### src/rtl/config_loader_pkg.sv
// ============================================================================
//  Module      : config_loader_pkg
//  Description : Shared types for the PE-array configuration loader.
//  Revision    : 1.0
// ============================================================================
`default_nettype none

package config_loader_pkg;

    localparam int C_PE_ID_BIT_LENGTH           = 4;
    localparam int C_NEIGHBOR_PE_NUM_BIT_LENGTH = 3;
    localparam int C_OPERATION_BIT_LENGTH       = 4;
    localparam int C_DATA_WIDTH                 = 32;
    localparam int C_CONTEXT_SIZE_BIT_LENGTH    = 3;

    typedef enum logic [1:0] {
        ST_LOAD  = 2'd0,
        ST_FLUSH = 2'd1,
        ST_START = 2'd2,
        ST_RUN   = 2'd3
    } loader_state_t;

    // PE ConfigData fields plus the routing/framing fields of the input stream
    typedef struct packed {
        logic [C_PE_ID_BIT_LENGTH-1:0]           pe_id;
        logic [C_CONTEXT_SIZE_BIT_LENGTH-1:0]    index;
        logic [C_NEIGHBOR_PE_NUM_BIT_LENGTH-1:0] input_PE_1;
        logic [C_NEIGHBOR_PE_NUM_BIT_LENGTH-1:0] input_PE_2;
        logic [C_OPERATION_BIT_LENGTH-1:0]       op;
        logic [C_DATA_WIDTH-1:0]                 const_data;
        logic                                    last;
    } ConfigWord;

endpackage

`default_nettype wire

### src/rtl/pe_id_decoder.sv
// ============================================================================
//  Module      : pe_id_decoder
//  Description : Binary PE id to one-hot strobe with PE/context range check.
//  Revision    : 1.0
// ============================================================================
`default_nettype none

module pe_id_decoder #(
    parameter int PE_NUM                  = 16,
    parameter int PE_ID_BIT_LENGTH        = 4,
    parameter int CONTEXT_SIZE_BIT_LENGTH = 3,
    parameter int CONTEXT_SW_SIZE         = 4
) (
    input  logic [PE_ID_BIT_LENGTH-1:0]        pe_id,
    input  logic [CONTEXT_SIZE_BIT_LENGTH-1:0] index,
    output logic [PE_NUM-1:0]                  onehot,
    output logic                               legal
);

    logic [31:0] w_pe_id_ext;
    logic [31:0] w_index_ext;

    assign w_pe_id_ext = {{(32-PE_ID_BIT_LENGTH){1'b0}}, pe_id};
    assign w_index_ext = {{(32-CONTEXT_SIZE_BIT_LENGTH){1'b0}}, index};
    assign legal       = (w_pe_id_ext < PE_NUM) && (w_index_ext < CONTEXT_SW_SIZE);

    // An illegal word must never raise any strobe
    for (genvar gi = 0; gi < PE_NUM; gi++) begin : g_onehot
        assign onehot[gi] = legal && (w_pe_id_ext == gi);
    end

endmodule

`default_nettype wire

### src/rtl/config_loader.sv
// ============================================================================
//  Module      : config_loader
//  Description : Streams config words onto the PE config bus, then pulses
//                config_reset and reports the array as running.
//  Revision    : 1.0
// ============================================================================
`default_nettype none

module config_loader
    import config_loader_pkg::*;
#(
    parameter int PE_NUM                     = 16,
    parameter int PE_ID_BIT_LENGTH           = 4,
    parameter int NEIGHBOR_PE_NUM_BIT_LENGTH = 3,
    parameter int OPERATION_BIT_LENGTH       = 4,
    parameter int DATA_WIDTH                 = 32,
    parameter int CONTEXT_SIZE_BIT_LENGTH    = 3,
    parameter int CONTEXT_SW_SIZE            = 4,
    parameter int WORD_COUNT_WIDTH           = 16
) (
    input  logic                                  clk,
    input  logic                                  reset,
    input  logic                                  cfg_valid,
    output logic                                  cfg_ready,
    input  logic [PE_ID_BIT_LENGTH-1:0]           cfg_pe_id,
    input  logic [CONTEXT_SIZE_BIT_LENGTH-1:0]    cfg_index,
    input  logic [NEIGHBOR_PE_NUM_BIT_LENGTH-1:0] cfg_input_PE_1,
    input  logic [NEIGHBOR_PE_NUM_BIT_LENGTH-1:0] cfg_input_PE_2,
    input  logic [OPERATION_BIT_LENGTH-1:0]       cfg_op,
    input  logic [DATA_WIDTH-1:0]                 cfg_const_data,
    input  logic                                  cfg_last,
    input  logic                                  reload,
    output logic [NEIGHBOR_PE_NUM_BIT_LENGTH-1:0] config_input_PE_1,
    output logic [NEIGHBOR_PE_NUM_BIT_LENGTH-1:0] config_input_PE_2,
    output logic [OPERATION_BIT_LENGTH-1:0]       config_op,
    output logic [DATA_WIDTH-1:0]                 config_const_data,
    output logic [CONTEXT_SIZE_BIT_LENGTH-1:0]    config_index,
    output logic [PE_NUM-1:0]                     write_config_data,
    output logic                                  config_reset,
    output logic                                  run_active,
    output logic                                  cfg_error,
    output logic [WORD_COUNT_WIDTH-1:0]           word_count
);

    localparam logic [WORD_COUNT_WIDTH-1:0] c_count_one = {{(WORD_COUNT_WIDTH-1){1'b0}}, 1'b1};

    loader_state_t     r_state;
    logic [PE_NUM-1:0] w_onehot;
    logic              w_legal;
    logic              w_xfer;

    pe_id_decoder #(
        .PE_NUM                  (PE_NUM),
        .PE_ID_BIT_LENGTH        (PE_ID_BIT_LENGTH),
        .CONTEXT_SIZE_BIT_LENGTH (CONTEXT_SIZE_BIT_LENGTH),
        .CONTEXT_SW_SIZE         (CONTEXT_SW_SIZE)
    ) u_pe_id_decoder (
        .pe_id  (cfg_pe_id),
        .index  (cfg_index),
        .onehot (w_onehot),
        .legal  (w_legal)
    );

    // cfg_ready is registered and high only in LOAD, so it qualifies the transfer
    assign w_xfer = cfg_valid && cfg_ready;

    always_ff @(posedge clk) begin
        if (reset) begin
            r_state           <= ST_LOAD;
            cfg_ready         <= 1'b1;
            config_input_PE_1 <= '0;
            config_input_PE_2 <= '0;
            config_op         <= '0;
            config_const_data <= '0;
            config_index      <= '0;
            write_config_data <= '0;
            config_reset      <= 1'b0;
            run_active        <= 1'b0;
            cfg_error         <= 1'b0;
            word_count        <= '0;
        end else begin
            write_config_data <= '0;
            config_reset      <= 1'b0;
            case (r_state)
                ST_LOAD: begin
                    if (w_xfer) begin
                        if (word_count != {WORD_COUNT_WIDTH{1'b1}}) begin
                            word_count <= word_count + c_count_one;
                        end
                        if (w_legal) begin
                            config_input_PE_1 <= cfg_input_PE_1;
                            config_input_PE_2 <= cfg_input_PE_2;
                            config_op         <= cfg_op;
                            config_const_data <= cfg_const_data;
                            config_index      <= cfg_index;
                            write_config_data <= w_onehot;
                        end else begin
                            cfg_error <= 1'b1;
                        end
                        if (cfg_last) begin
                            r_state   <= ST_FLUSH;
                            cfg_ready <= 1'b0;
                        end
                    end
                end
                ST_FLUSH: begin
                    r_state      <= ST_START;
                    config_reset <= 1'b1;
                end
                ST_START: begin
                    r_state    <= ST_RUN;
                    run_active <= 1'b1;
                end
                ST_RUN: begin
                    if (reload) begin
                        r_state    <= ST_LOAD;
                        cfg_ready  <= 1'b1;
                        run_active <= 1'b0;
                        word_count <= '0;
                        cfg_error  <= 1'b0;
                    end
                end
                default: begin
                    r_state <= ST_LOAD;
                end
            endcase
        end
    end

endmodule

`default_nettype wire

### config.mk
export PLATFORM = asap7
export DESIGN_NAME = config_loader
export DESIGN_NICKNAME = d
export VERILOG_FILES = /design/src/rtl/config_loader_pkg.sv /design/src/rtl/pe_id_decoder.sv /design/src/rtl/config_loader.sv
export SDC_FILE = /design/constraint.sdc
export NUM_CORES = 1
export LEC_CHECK = 0
export BUFFER_PORTS_ARGS = -buffer_cell BUFx2_ASAP7_75t_R
export CAP_MARGIN = 20
export CORE_MARGIN = 1.5
export CORE_UTILIZATION = 35
export CORNER = BC
export CTS_BUF_LIST = BUFx8_ASAP7_75t_R
export DETAILED_ROUTE_END_ITERATION = 16
export GPL_TIMING_DRIVEN = 0
export HOLD_SLACK_MARGIN = 15.0
export PLACE_DENSITY = 0.58
export SLEW_MARGIN = 20
export SYNTH_ARGS = -nofsm -noshare
export SYNTH_HDL_FRONTEND = slang
export SYNTH_HIERARCHICAL = 1
export SYNTH_MINIMUM_KEEP_SIZE = 0
export SYNTH_SLANG_ARGS = --single-unit
export TNS_END_PERCENT = 1
### constraint.sdc
# times in ps, capacitances in fF
create_clock -name clk -period 335 [get_ports clk]
set_input_delay 0 -clock clk [delete_from_list [all_inputs] [get_ports clk]]
set_output_delay 0 -clock clk [all_outputs]
set_load 0.5 [all_outputs]
# Yosys cells after proc, flatten, opt, wreduce, memory -nomap -nowiden

Index checks and enable logic that the tools add are counted.

Multiplexer cells: 18
Bitwise gates (word level): 3
Equal/unequal tests: 24
Add/sub/neg operators: 1
Magnitude comparators: 2
Reductions and logical operators: 29

Operator list:

| cell                                                | number |
|---|---|
| 2-to-1 mux 16 bit                                   | 3 |
| equality test 4 bit, second input constant          | 8 |
| logical NOT 32 bit                                  | 1 |
| one-hot mux 16 bit (2 select lines)                 | 1 |
| logical AND 1 bit                                   | 18 |
| adder 16 x 1 -> 16 bit, second input constant       | 1 |
| equality test 4 x 3 -> 1 bit, second input constant | 4 |
| inequality test 16 bit, second input constant       | 1 |
| AND reduction 4 bit                                 | 3 |
| inequality test 2 bit, second input constant        | 5 |
| equality test 4 x 2 -> 1 bit, second input constant | 2 |
| one-hot mux 2 bit (4 select lines)                  | 1 |
| 2-to-1 mux 1 bit                                    | 7 |
| 2-to-1 mux 2 bit                                    | 3 |
| one-hot mux 1 bit (2 select lines)                  | 3 |
| AND reduction 3 bit                                 | 2 |
| < comparator 4 x 5 -> 1 bit, second input constant  | 1 |
| equality test 2 bit, second input constant          | 2 |
| equality test 4 x 1 -> 1 bit, second input constant | 1 |
| nonzero test 2 bit                                  | 2 |
| OR reduction 4 bit                                  | 1 |
| < comparator 3 bit, second input constant           | 1 |
| NOT 1 bit                                           | 3 |
| equality test 2 x 1 -> 1 bit, second input constant | 1 |
| 2 further kinds                                     | 2 |

Logic and storage cells: 89
Flip-flop bits (word level): 83

# Longest topological paths before layout

Gate-level depths: netlist of the first run.

Depth in word-level cells: 5
Mapped depth: 8
Mapped depth without buffers: 5

# Cells and area by module

The synthesis of the first run kept the hierarchy.

Modules (own cells, without submodules):

| module        | sequential area each (µm²) | times used | area an instance (µm²) | cells each |
|---|---|---|---|---|
| config_loader | 24.203                     | 1          | 50.257                 | 397 |
| pe_id_decoder | 0.000                      | 1          | 3.003                  | 27 |

# Least setup slack after synthesis of the first run

OpenSTA, ideal clock, no wires.

Path type: register -> register
Start: reg word_count[2]
End: reg word_count[15]
Cell stages (with the launch flop): 6
Path slack: 129.0 ps
Arrival: 192.1 ps
Buffers on the path: 0
Cells stage by stage: DFFHQNx1 OR4x2 OR5x1 OR5x1 XNOR2x1 OAI21x1

Longest elaborated chain between the ends: 4
Elaborated cells between the ends (all ways): 7

RTL lines:

| what                                | RTL line            | text |
|---|---|---|
| start: declaration                  | config_loader.sv:42 | `output logic [WORD_COUNT_WIDTH-1:0] word_count` |
| start signal: assignment            | config_loader.sv:88 | `word_count <= word_count + c_count_one;` |
| adder 16 x 1 -> 16 bit              | config_loader.sv:88 |  |
| 2-to-1 mux 16 bit                   | config_loader.sv:87 | `if (word_count != {WORD_COUNT_WIDTH{1'b1}}) begin` |
| 2-to-1 mux 16 bit                   | config_loader.sv:86 | `if (w_xfer) begin` |
| one-hot mux 16 bit (2 select lines) | config_loader.sv:84 | `case (r_state)` |

Several ways; a longest one is shown, not always the timed one. The select of a mux whose other input is x is not followed.
A chain may end at the register's enable or synchronous reset.

# Worst setup path after layout of the first run

Ends and elaborated chain as after synthesis.

==> flow_metrics.env, run 1 <==
export IMPL_cts_htree_levels=3
export IMPL_peakVddDrop_uv=3270
export IMPL_tns_ps=0
export IMPL_slew_viol_final=0
export IMPL_synth_largest_area_cell="DFFHQNx1"
export IMPL_dr_total_vias=5115
export IMPL_synth_top_cell_area_share_pct=45.4
export IMPL_ys_seq_area_share_pct=45.4
export IMPL_crit_family="simple AND/OR/NAND/NOR gates"
export IMPL_die_area_um2=235
export IMPL_grt_max_degree=14
export IMPL_synth_cell_types=30
export IMPL_cp_slowest_cell="DFFHQNx1"
export IMPL_p_per_area_mw_per_mm2=11100
export IMPL_wl_mm=1.46
export IMPL_antenna_cells=0
export IMPL_drive_above_1_share_pct=59.2
export IMPL_grt_setup_unrepaired="false"
export IMPL_status="finished, final reports clean"
export IMPL_core_rowCount=45
export IMPL_syn_num_nets=478
export IMPL_final_setup_viol_count=0
export IMPL_relSlewSlack_pct=83.8
export IMPL_numPortBuffers=132
export IMPL_criticalPathCategory="reg -> reg"
export IMPL_syn_inst=424
export IMPL_comb_power_share_pct=22.8
export IMPL_viasPerCell=5.92
export IMPL_min_period_ps=236
export IMPL_finClkSkew_ps=2.57
export IMPL_cap_violations=0
export IMPL_synth_seq_cells=83
export IMPL_seqPwrFrac_pct=46.3
export IMPL_hold_path_class="in -> reg"
export IMPL_grt_usage_pct=7.28
export IMPL_cts_tree="done"
export IMPL_cts_resized=0
export IMPL_area_growth_pct=54.7
export IMPL_worstSetupStartpointType="flop"
export IMPL_cts_sinks=83
export IMPL_p_int_uw=675
export IMPL_layout_worst_path_cycle_share_pct=70.6
export IMPL_cts_buffer_depth=2
export IMPL_num_io_pins=135
export IMPL_holdWs_ps=15.4
export IMPL_place_inst=646
export IMPL_worst_pin_slew_ps=51.7
export IMPL_fin_util_pct=55.1
export IMPL_crit_path_cell_trace="OR4x2, OR2x2, BUFx3, OA31x2, BUFx3, OR3x1, BUFx2, OAI21x1, BUFx2"
export IMPL_cp_max_fo=10
export IMPL_yosys_warnings=33
export IMPL_numCtsBuffers=9
export IMPL_grt_pass1_wl_mm=2.18
export IMPL_cts_clk_slew_worst_paths_ps=13
export IMPL_fillers=808
export IMPL_drtIter0Drc=75
export IMPL_dpl_cell_area_um2=65.5
export IMPL_core_um2=150
export IMPL_finalNetCount=823
export IMPL_fp_dieH_um=15.3
export IMPL_p_leak_nw=50.7
export IMPL_max_stage_delay_ps=46
export IMPL_cp_arrival_ps=270
export IMPL_final_common_cell="BUFx2"
export IMPL_fin_cells=864
export IMPL_start_util_pct=35.6
export IMPL_grt_pass1_vias=4740
export IMPL_cts_root_buf="BUFx8"
export IMPL_hold_violations=0
export IMPL_worstPathRequired_ps=368
export IMPL_drcViolationCount=0
export IMPL_syn_area_um2=53.3
export IMPL_fp_dieW_um=15.3
export IMPL_overflow=0
export IMPL_pwr_share_clk_pct=30.9
export IMPL_switchingPower_uw=242
export IMPL_syn_avg_cell_area_um2=0.126
export IMPL_swShare_pct=26.4
export IMPL_synth_area_top_cells="DFFHQNx1 (45%), OA211x2 (10%), NAND2x1 (8.7%)"
export IMPL_max_freq_ghz=4.23
export IMPL_dp_hpwl_mm=1.00
export IMPL_fin_area_um2=82.4
export IMPL_gp_congestion=0.510
export IMPL_final_cell_mix="BUFx2 (351), INVx1 (91), DFFHQNx1 (83), NAND2x1 (53), OA211x2 (46)"
export IMPL_path_buf_inv=4
export IMPL_r2r_slack_ps=99
export IMPL_drtAntennaViolNets=0
export IMPL_wl_per_cell_um=1.69
export IMPL_crit_path_end_kind="flop"
export IMPL_firstDrtPassIters=4
export IMPL_clock_latency_ps=41
==> power by group through the flow <==
stage | sequential, mW | combinational (mW) | clock (mW)
after floorplan | 0.435 | 0.100 | 0
after global placement | 0.436 | 0.150 | 0
after detailed placement | 0.436 | 0.151 | 0
after CTS | 0.425 | 0.192 | 0.287
after global routing | 0.426 | 0.220 | 0.297
final | 0.425 | 0.210 | 0.284
==> cells in the mapped netlist <==
library cell   n
AND2x2        21
AND3x1         9
AND4x1        11
AND5x1         6
AND5x2         1
AO21x1        13
AO22x1         1
AO32x1         2
AOI211x1       1
AOI21x1        4
BUFx2         17
BUFx3          5
BUFx6f         4
DFFHQNx1      83
INVx1         88
INVx2          2
INVx4          1
NAND2x1       53
NOR2x1         7
NOR2x2         1
OA211x2       46
OA21x2         6
OA31x2         1
OAI21x1       12
OR2x2          5
OR3x1         11
OR4x1          7
OR4x2          1
OR5x1          4
XNOR2x1        1
==> area by class of cell <==
class	count	area, um2	share of cell area [%]
Buffer	26	2.26	2.74
Clock buffer	10	1.75	2.12
Clock inverter	6	0.408	0.495
Inverter	91	4.05	4.92
Multi-Input combinational cell	224	22.7	27.6
Sequential cell	83	24.2	29.4
Tap cell	90	2.62	3.19
Timing Repair Buffer	334	24.3	29.6
==> what timing repair did <==
action / CTS / global route
hold endpoints to repair: 80 / 69
setup buffers: 0 / 0
hold buffers: 136 / 66
==> registers in the layout, summed over array words and instances, names as in the netlist, 2 cells and up <==
name	flops
config_op	4
r_state	2
config_const_data	32
config_index	3
word_count	16
config_input_PE_1	3
config_input_PE_2	3
write_config_data	16
==> cell families (layout without fill, tap and decap cells) <==
family | count (synthesis) | in the layout | synth area share (%)
buffers and inverters | 117 | 467 | 11.9
flip-flops | 83 | 83 | 45.4
AND/OR/NAND/NOR | 137 | 137 | 24.1
AO/OA/AOI/OAI | 86 | 86 | 18.3
XOR/XNOR | 1 | 1 | 0.328
==> worst paths after layout <==
kind / startpoint / end / cells past startpoint
setup / recovery: word_count[2]$_SDFFE_PP0P_ / word_count[15]$_SDFFE_PP0P_ / 9
hold / removal: cfg_const_data[3] / config_const_data[3]$_SDFFE_PP0P_ / 5
setup reg to reg: word_count[2]$_SDFFE_PP0P_ / word_count[15]$_SDFFE_PP0P_ / 9
hold reg to reg: word_count[7]$_SDFFE_PP0P_ / word_count[7]$_SDFFE_PP0P_ / 1
==> stage by stage <==
| step | power [mW] | setup WS, ps |
|---|---|---|
| after floorplan | 0.535 | 129 |
| after global placement | 0.586 | 119 |
| after detailed placement | 0.587 | 120 |
| after CTS | 0.904 | 101 |
| after global routing | 0.943 | 92.5 |
| final | 0.918 | 98.6 |
==> worst register-to-register path: cells and delay by family, from the launching register on <==
family	cells	stage delay, ps
AO/OA/AOI/OAI	2	25
flip-flops	1	46
buffers and inverters	4	68
AND/OR/NAND/NOR	3	89
==> per-layer routing <==
| metal | GRT usage (%) | wire, um | vias up | part of all wire [%] |
|---|---|---|---|---|
| M1 | - | - | 2076 | - |
| M2 | 14.9 | 539 | 2663 | 37 |
| M3 | 14.5 | 709 | 279 | 49 |
| M4 | 2.37 | 105 | 97 | 7.2 |
| M5 | 3.75 | 106 | 0 | 7.3 |
| M6 | 0 | 0 | 0 | 0 |
| M7 | 0 | 0 | - | 0 |
(Power assumes the default switching activity.)
==> run 2, diff against run 1 <==
- ABC_AREA: default -> 1
- PLACE_DENSITY: 0.58 -> 0.59
- clock period: 335 -> 209 ps (I/O delays scaled with it)
==> flow_metrics.env, run 2 <==
export IMPL_status="finished, final reports clean"
export IMPL_grt_pass1_wl_mm=2.41
export IMPL_yosysMostFrequentCell="INVx1"
export IMPL_fin_cells=900
export IMPL_ys_flop_type="DFFHQNx1"
export IMPL_path_buf_inv=1
export IMPL_wl_mm=1.50
export IMPL_cts_htree_levels=3
export IMPL_min_period_ps=200
export IMPL_grt_pass1_vias=5008
export IMPL_num_io_pins=135
export IMPL_numCtsBuffers=9
export IMPL_synth_cell_types=23
export IMPL_grt_usage_pct=7.14
export IMPL_clock_latency_ps=41
export IMPL_cts_tree="done"
export IMPL_async_flop_share_pct=0
export IMPL_largest_reg_flops=32
export IMPL_criticalPathCategory="reg -> reg"
export IMPL_p_per_area_mw_per_mm2=18500
export IMPL_relSlewSlack_pct=80.4
export IMPL_synth_top_cells_by_count="INVx1 (96), OA21x2 (94), DFFHQNx1 (83)"
export IMPL_slew_viol_final=0
export IMPL_largest_register="config_const_data"
export IMPL_fp_dieH_um=16.0
export IMPL_gp_congestion=0.556
export IMPL_worstSetupStartpointType="flop"
export IMPL_finalNetCount=855
export IMPL_largest_registers="config_const_data x32, word_count x16, write_config_data x16"
export IMPL_syn_avg_cell_area_um2=0.121
export IMPL_cts_root_buf="BUFx8"
export IMPL_antenna_cells=0
export IMPL_final_cell_mix="BUFx2 (317), INVx1 (95), OA21x2 (94), DFFHQNx1 (80), NAND2x1 (56)"
export IMPL_hold_violations=0
export IMPL_syn_num_nets=544
export IMPL_synth_largest_area_cell="DFFHQNx1"
export IMPL_viasPerCell=5.64
export IMPL_crit_path_cell_trace="NOR2x2, NAND2x2, INVx1, NAND2x1, NOR2x1, AOI21x1, NAND2x1, AOI21x1"
export IMPL_core_um2=164
export IMPL_cp_arrival_ps=230
export IMPL_synth_area_top_cells="DFFHQNx1 (41%), OA21x2 (16%), NAND2x1 (8.4%)"
export IMPL_finClkSkew_ps=2.38
export IMPL_syn_area_um2=59.2
export IMPL_cp_max_fo=7
export IMPL_drtIter0Drc=37
export IMPL_hold_path_class="in -> reg"
export IMPL_cts_buffer_depth=2
export IMPL_numPortBuffers=133
export IMPL_overflow=0
export IMPL_max_stage_delay_ps=51
export IMPL_place_inst=717
export IMPL_final_common_cell="BUFx2"
export IMPL_final_setup_viol_count=0
export IMPL_drtAntennaViolNets=0
export IMPL_p_leak_nw=53.2
export IMPL_die_area_um2=256
export IMPL_yosys_warnings=33
export IMPL_grt_setup_unrepaired="true"
export IMPL_syn_inst=490
export IMPL_cts_sinks=83
export IMPL_worst_pin_slew_ps=62.6
export IMPL_firstDrtPassIters=2
export IMPL_cap_violations=0
export IMPL_ys_seq_area_share_pct=40.9
export IMPL_dr_total_vias=5074
export IMPL_area_growth_pct=46.3
export IMPL_total_power_mw=1.60
export IMPL_fp_dieW_um=16.0
export IMPL_core_rowCount=47
export IMPL_layout_worst_path_cycle_share_pct=95.9
export IMPL_grt_max_degree=16
export IMPL_dp_hpwl_mm=1.09
export IMPL_crit_path_end_kind="flop"
export IMPL_max_freq_ghz=4.99
export IMPL_start_util_pct=36.0
export IMPL_drcViolationCount=0
export IMPL_cts_clk_slew_worst_paths_ps=14
export IMPL_setup_ws_ps=8.60
export IMPL_crit_family="simple AND/OR/NAND/NOR gates"
export IMPL_worstPathRequired_ps=239
export IMPL_pre_cts_ws_ps=-14.4
export IMPL_drive_above_1_share_pct=57.4
export IMPL_wl_per_cell_um=1.67
export IMPL_synth_top_cell_area_share_pct=40.9
export IMPL_synth_seq_cells=83
export IMPL_peakVddDrop_uv=4920
export IMPL_fin_util_pct=52.7
export IMPL_cp_slowest_cell="DFFHQNx2"
run 2: changes by cell type after synthesis, moves of 6 or more:
cell     previous run  this run
OR3x1              11         0
OR4x1               7         0
AND3x1              9        22
AO21x1             13         4
AND5x1              6         0
AOI21x1             4        17
NAND3x1             0         6
NOR2x1              7        52
AND2x2             21         3
AND4x1             11         0
INVx1              88        96
OA211x2            46         0
OA21x2              6        94
run 2: routing by layer:
metal	global-route usage [%]	wire length [um]
M7	0	0
M6	0	0
M5	2.88	72
M4	2.21	120
M3	14.0	703
M2	15.6	605
run 2: per-stage QoR:
step / cell area, um2 / TNS [ps] / hold slack [ps]
3_5_place_dp: 71.7 / -143 / 15.8
5_1_grt: 86.6 / -0.695 / 16.8
2_1_floorplan: 59.2 / 0 / 11.7
4_1_cts: 85.2 / 0 / -2.95
6_report: 86.6 / 0 / 15.8
3_3_place_gp: 71.7 / -141 / 15.0
run 2: layout make-up:
class | count | area, um2
buffer | 23 | 1.85
clock buffer | 10 | 1.75
clock inverter | 6 | 0.787
fill | 855 | 77.8
inverter | 102 | 4.59
multi-input combinational | 282 | 28.7
sequential | 83 | 24.2
tap | 94 | 2.74
timing repair buffer | 300 | 22.0
run 2: worst min-delay path: cells and delay by family:
family	cells	cell delay, ps
buffers and inverters	5	62
AO/OA/AOI/OAI	1	6
run 2: power by group:
group,switching [mW],internal (mW)
clock network,0.245,0.237
registers,0.0223,0.677
logic,0.195,0.224
run 2: repair_timing:
item,4_1_cts,5_1_grt
pin swaps,0,6
setup buffers,1,1
hold endpoints to repair,80,16
resized for setup,1,5
hold buffers,149,16
endpoints found under the setup margin,10,15
run 2: kinds of logic after synthesis:
kind of cell	Yosys count	share of synthesized area, %
DFF	83	40.9
buffers and inverters	125	10.9
AOI/OAI and AO/OA	126	22.4
xor gates and xnor gates	4	1.08
and+or+nand+nor	152	24.8
run 2: final timing paths:
| path | from | end | slack, ps | depth (start not counted) |
|---|---|---|---|---|
| worst min register to register | config_const_data[18]$_SDFFE_PP0P_ | config_const_data[18]$_SDFFE_PP0P_ | 46 | 2 |
| worst max-delay path | word_count[0]$_SDFFE_PP0P_ | word_count[4]$_SDFFE_PP0P_ | 9 | 8 |
| worst min-delay path | reset | word_count[15]$_SDFFE_PP0P_ | 16 | 6 |
| worst max register to register | word_count[0]$_SDFFE_PP0P_ | word_count[4]$_SDFFE_PP0P_ | 9 | 8 |
==> run 3, diff against run 2 <==
- ABC_AREA: 1 -> 0
- PLACE_DENSITY: 0.59 -> 0.6
==> flow_metrics.env, run 3 (synthesis results as in run 1) <==
export IMPL_fin_cells=874
export IMPL_status="finished, final reports clean"
export IMPL_wl_mm=1.53
export IMPL_finalNetCount=833
export IMPL_final_setup_viol_count=0
export IMPL_tns_ps=0
export IMPL_firstDrtPassIters=3
export IMPL_cts_sinks=83
export IMPL_drive_above_1_share_pct=60.5
export IMPL_drtIter0Drc=102
export IMPL_clock_latency_ps=41
export IMPL_cts_root_buf="BUFx8"
export IMPL_numCtsBuffers=9
export IMPL_worst_pin_slew_ps=48.1
export IMPL_dp_hpwl_mm=1.00
export IMPL_wl_per_cell_um=1.75
export IMPL_largest_registers="config_const_data x32, word_count x16, write_config_data x16"
export IMPL_num_io_pins=135
export IMPL_layout_worst_path_cycle_share_pct=98.7
export IMPL_cap_violations=0
export IMPL_cts_buffer_depth=2
export IMPL_p_per_area_mw_per_mm2=17700
export IMPL_relSlewSlack_pct=85.0
export IMPL_viasPerCell=5.87
export IMPL_numPortBuffers=132
export IMPL_max_freq_ghz=4.85
export IMPL_die_area_um2=235
export IMPL_area_growth_pct=56.9
export IMPL_criticalPathCategory="reg -> reg"
export IMPL_multiInputGateArea_um2=22.8
export IMPL_p_leak_nw=51.5
export IMPL_grt_pass1_vias=4688
export IMPL_regArea_um2=24.2
export IMPL_place_inst=646
export IMPL_hold_violations=0
export IMPL_grt_pass1_wl_mm=2.19
export IMPL_grt_setup_unrepaired="true"
export IMPL_gp_congestion=0.515
export IMPL_final_common_cell="BUFx2"
export IMPL_dr_total_vias=5127
export IMPL_fp_dieH_um=15.3
export IMPL_drcViolationCount=0
export IMPL_fp_dieW_um=15.3
export IMPL_min_period_ps=206
export IMPL_final_cell_mix="BUFx2 (351), INVx1 (89), DFFHQNx1 (82), NAND2x1 (53), OA211x2 (46)"
export IMPL_worstSetupStartpointType="flop"
export IMPL_fillers=764
export IMPL_drtAntennaViolNets=0
export IMPL_crit_path_end_kind="flop"
export IMPL_cp_arrival_ps=240
export IMPL_hold_path_class="in -> reg"
export IMPL_largest_reg_flops=32
export IMPL_core_rowCount=45
export IMPL_cp_max_fo=10
export IMPL_core_um2=150
export IMPL_finClkSkew_ps=2.69
export IMPL_peakVddDrop_uv=4750
export IMPL_cts_tree="done"
export IMPL_worstPathRequired_ps=243
export IMPL_overflow=0
export IMPL_slew_viol_final=0
export IMPL_antenna_cells=0
export IMPL_largest_register="config_const_data"
export IMPL_start_util_pct=35.6
export IMPL_cts_clk_slew_worst_paths_ps=13
export IMPL_cts_htree_levels=3
export IMPL_grt_max_degree=15
export IMPL_grt_usage_pct=7.39
[run 3: cell types whose count changed in the layout (fill, tap and decap cells not counted), sizes merged, moves of 13 or more]
cell | previous run | this run
OA211 | 0 | 46
OA21 | 94 | 6
AOI21 | 17 | 4
BUF | 333 | 380
AND2 | 3 | 21
NOR2 | 56 | 8
AND3 | 22 | 9
[run 3: path summary, 6_finish.rpt]
| path | start | end | slack [ps] | cells after the start |
|---|---|---|---|---|
| setup / recovery | r_state[1]$_SDFFE_PP0P_ | config_const_data[17]$_SDFFE_PP0P_ | 3 | 8 |
| hold / removal | cfg_pe_id[2] | write_config_data[2]$_SDFF_PP0_ | 19 | 6 |
| setup reg to reg | r_state[1]$_SDFFE_PP0P_ | config_const_data[17]$_SDFFE_PP0P_ | 3 | 8 |
| hold reg to reg | word_count[6]$_SDFFE_PP0P_ | word_count[6]$_SDFFE_PP0P_ | 42 | 1 |
[run 3: layout make-up]
type,instances,area share (%)
Clock inverter,6,0.593
Multi-Input combinational cell,224,27.3
Timing Repair Buffer,344,30.1
Inverter,91,4.85
Sequential cell,83,29.0
Buffer,26,2.97
Tap cell,90,3.14
Clock buffer,10,2.09
[run 3: metal layers]
metal	vias to the layer above	wire (um)	GRT usage [%]	part of all wire (%)
M7	-	0	0	0
M2	2614	533	14.8	35
M3	316	767	15.1	50
M1	2097	-	-	-
M5	0	95	3.68	6.2
M4	100	130	2.44	8.5
M6	0	0	0	0
[run 3: per-stage QoR]
step,hold slack [ps],power (mW),instance area [um2],setup slack (ps),utilization [%]
5_1_grt,19.0,1.53,83.6,-1.65,55.9
2_1_floorplan,5.62,0.858,53.3,2.98,-
3_3_place_gp,22.5,0.939,65.5,-6.91,43.8
6_report,18.7,1.48,83.6,2.72,55.9
4_1_cts,-1.18,1.45,77.9,0.439,52.1
3_5_place_dp,22.6,0.941,65.5,-7.42,43.8
[run 3: power by group]
part / total (mW) / internal, mW / switching [mW]
Clock: 0.468 / 0.233 / 0.235
Combinational: 0.335 / 0.196 / 0.138
Sequential: 0.681 / 0.654 / 0.0266
Total: 1.48 / 1.08 / 0.400
[run 3: critical path: stages (launching register included)]
cell	delay (ps)
DFFHQNx1	36
BUFx3	19
NAND2x1	13
OR3x1	27
OR2x2	18
BUFx3	20
BUFx3	27
NAND2x1	11
OA211x2	21
[run 3: what timing repair did]
action                                 CTS  global route
hold buffers                           135            74
pin swaps                                1             0
endpoints found under the hold margin   82            37
setup endpoints to repair               31            65
setup buffers                            3             0
gates resized for setup                  2            13
gates cloned                             0             0
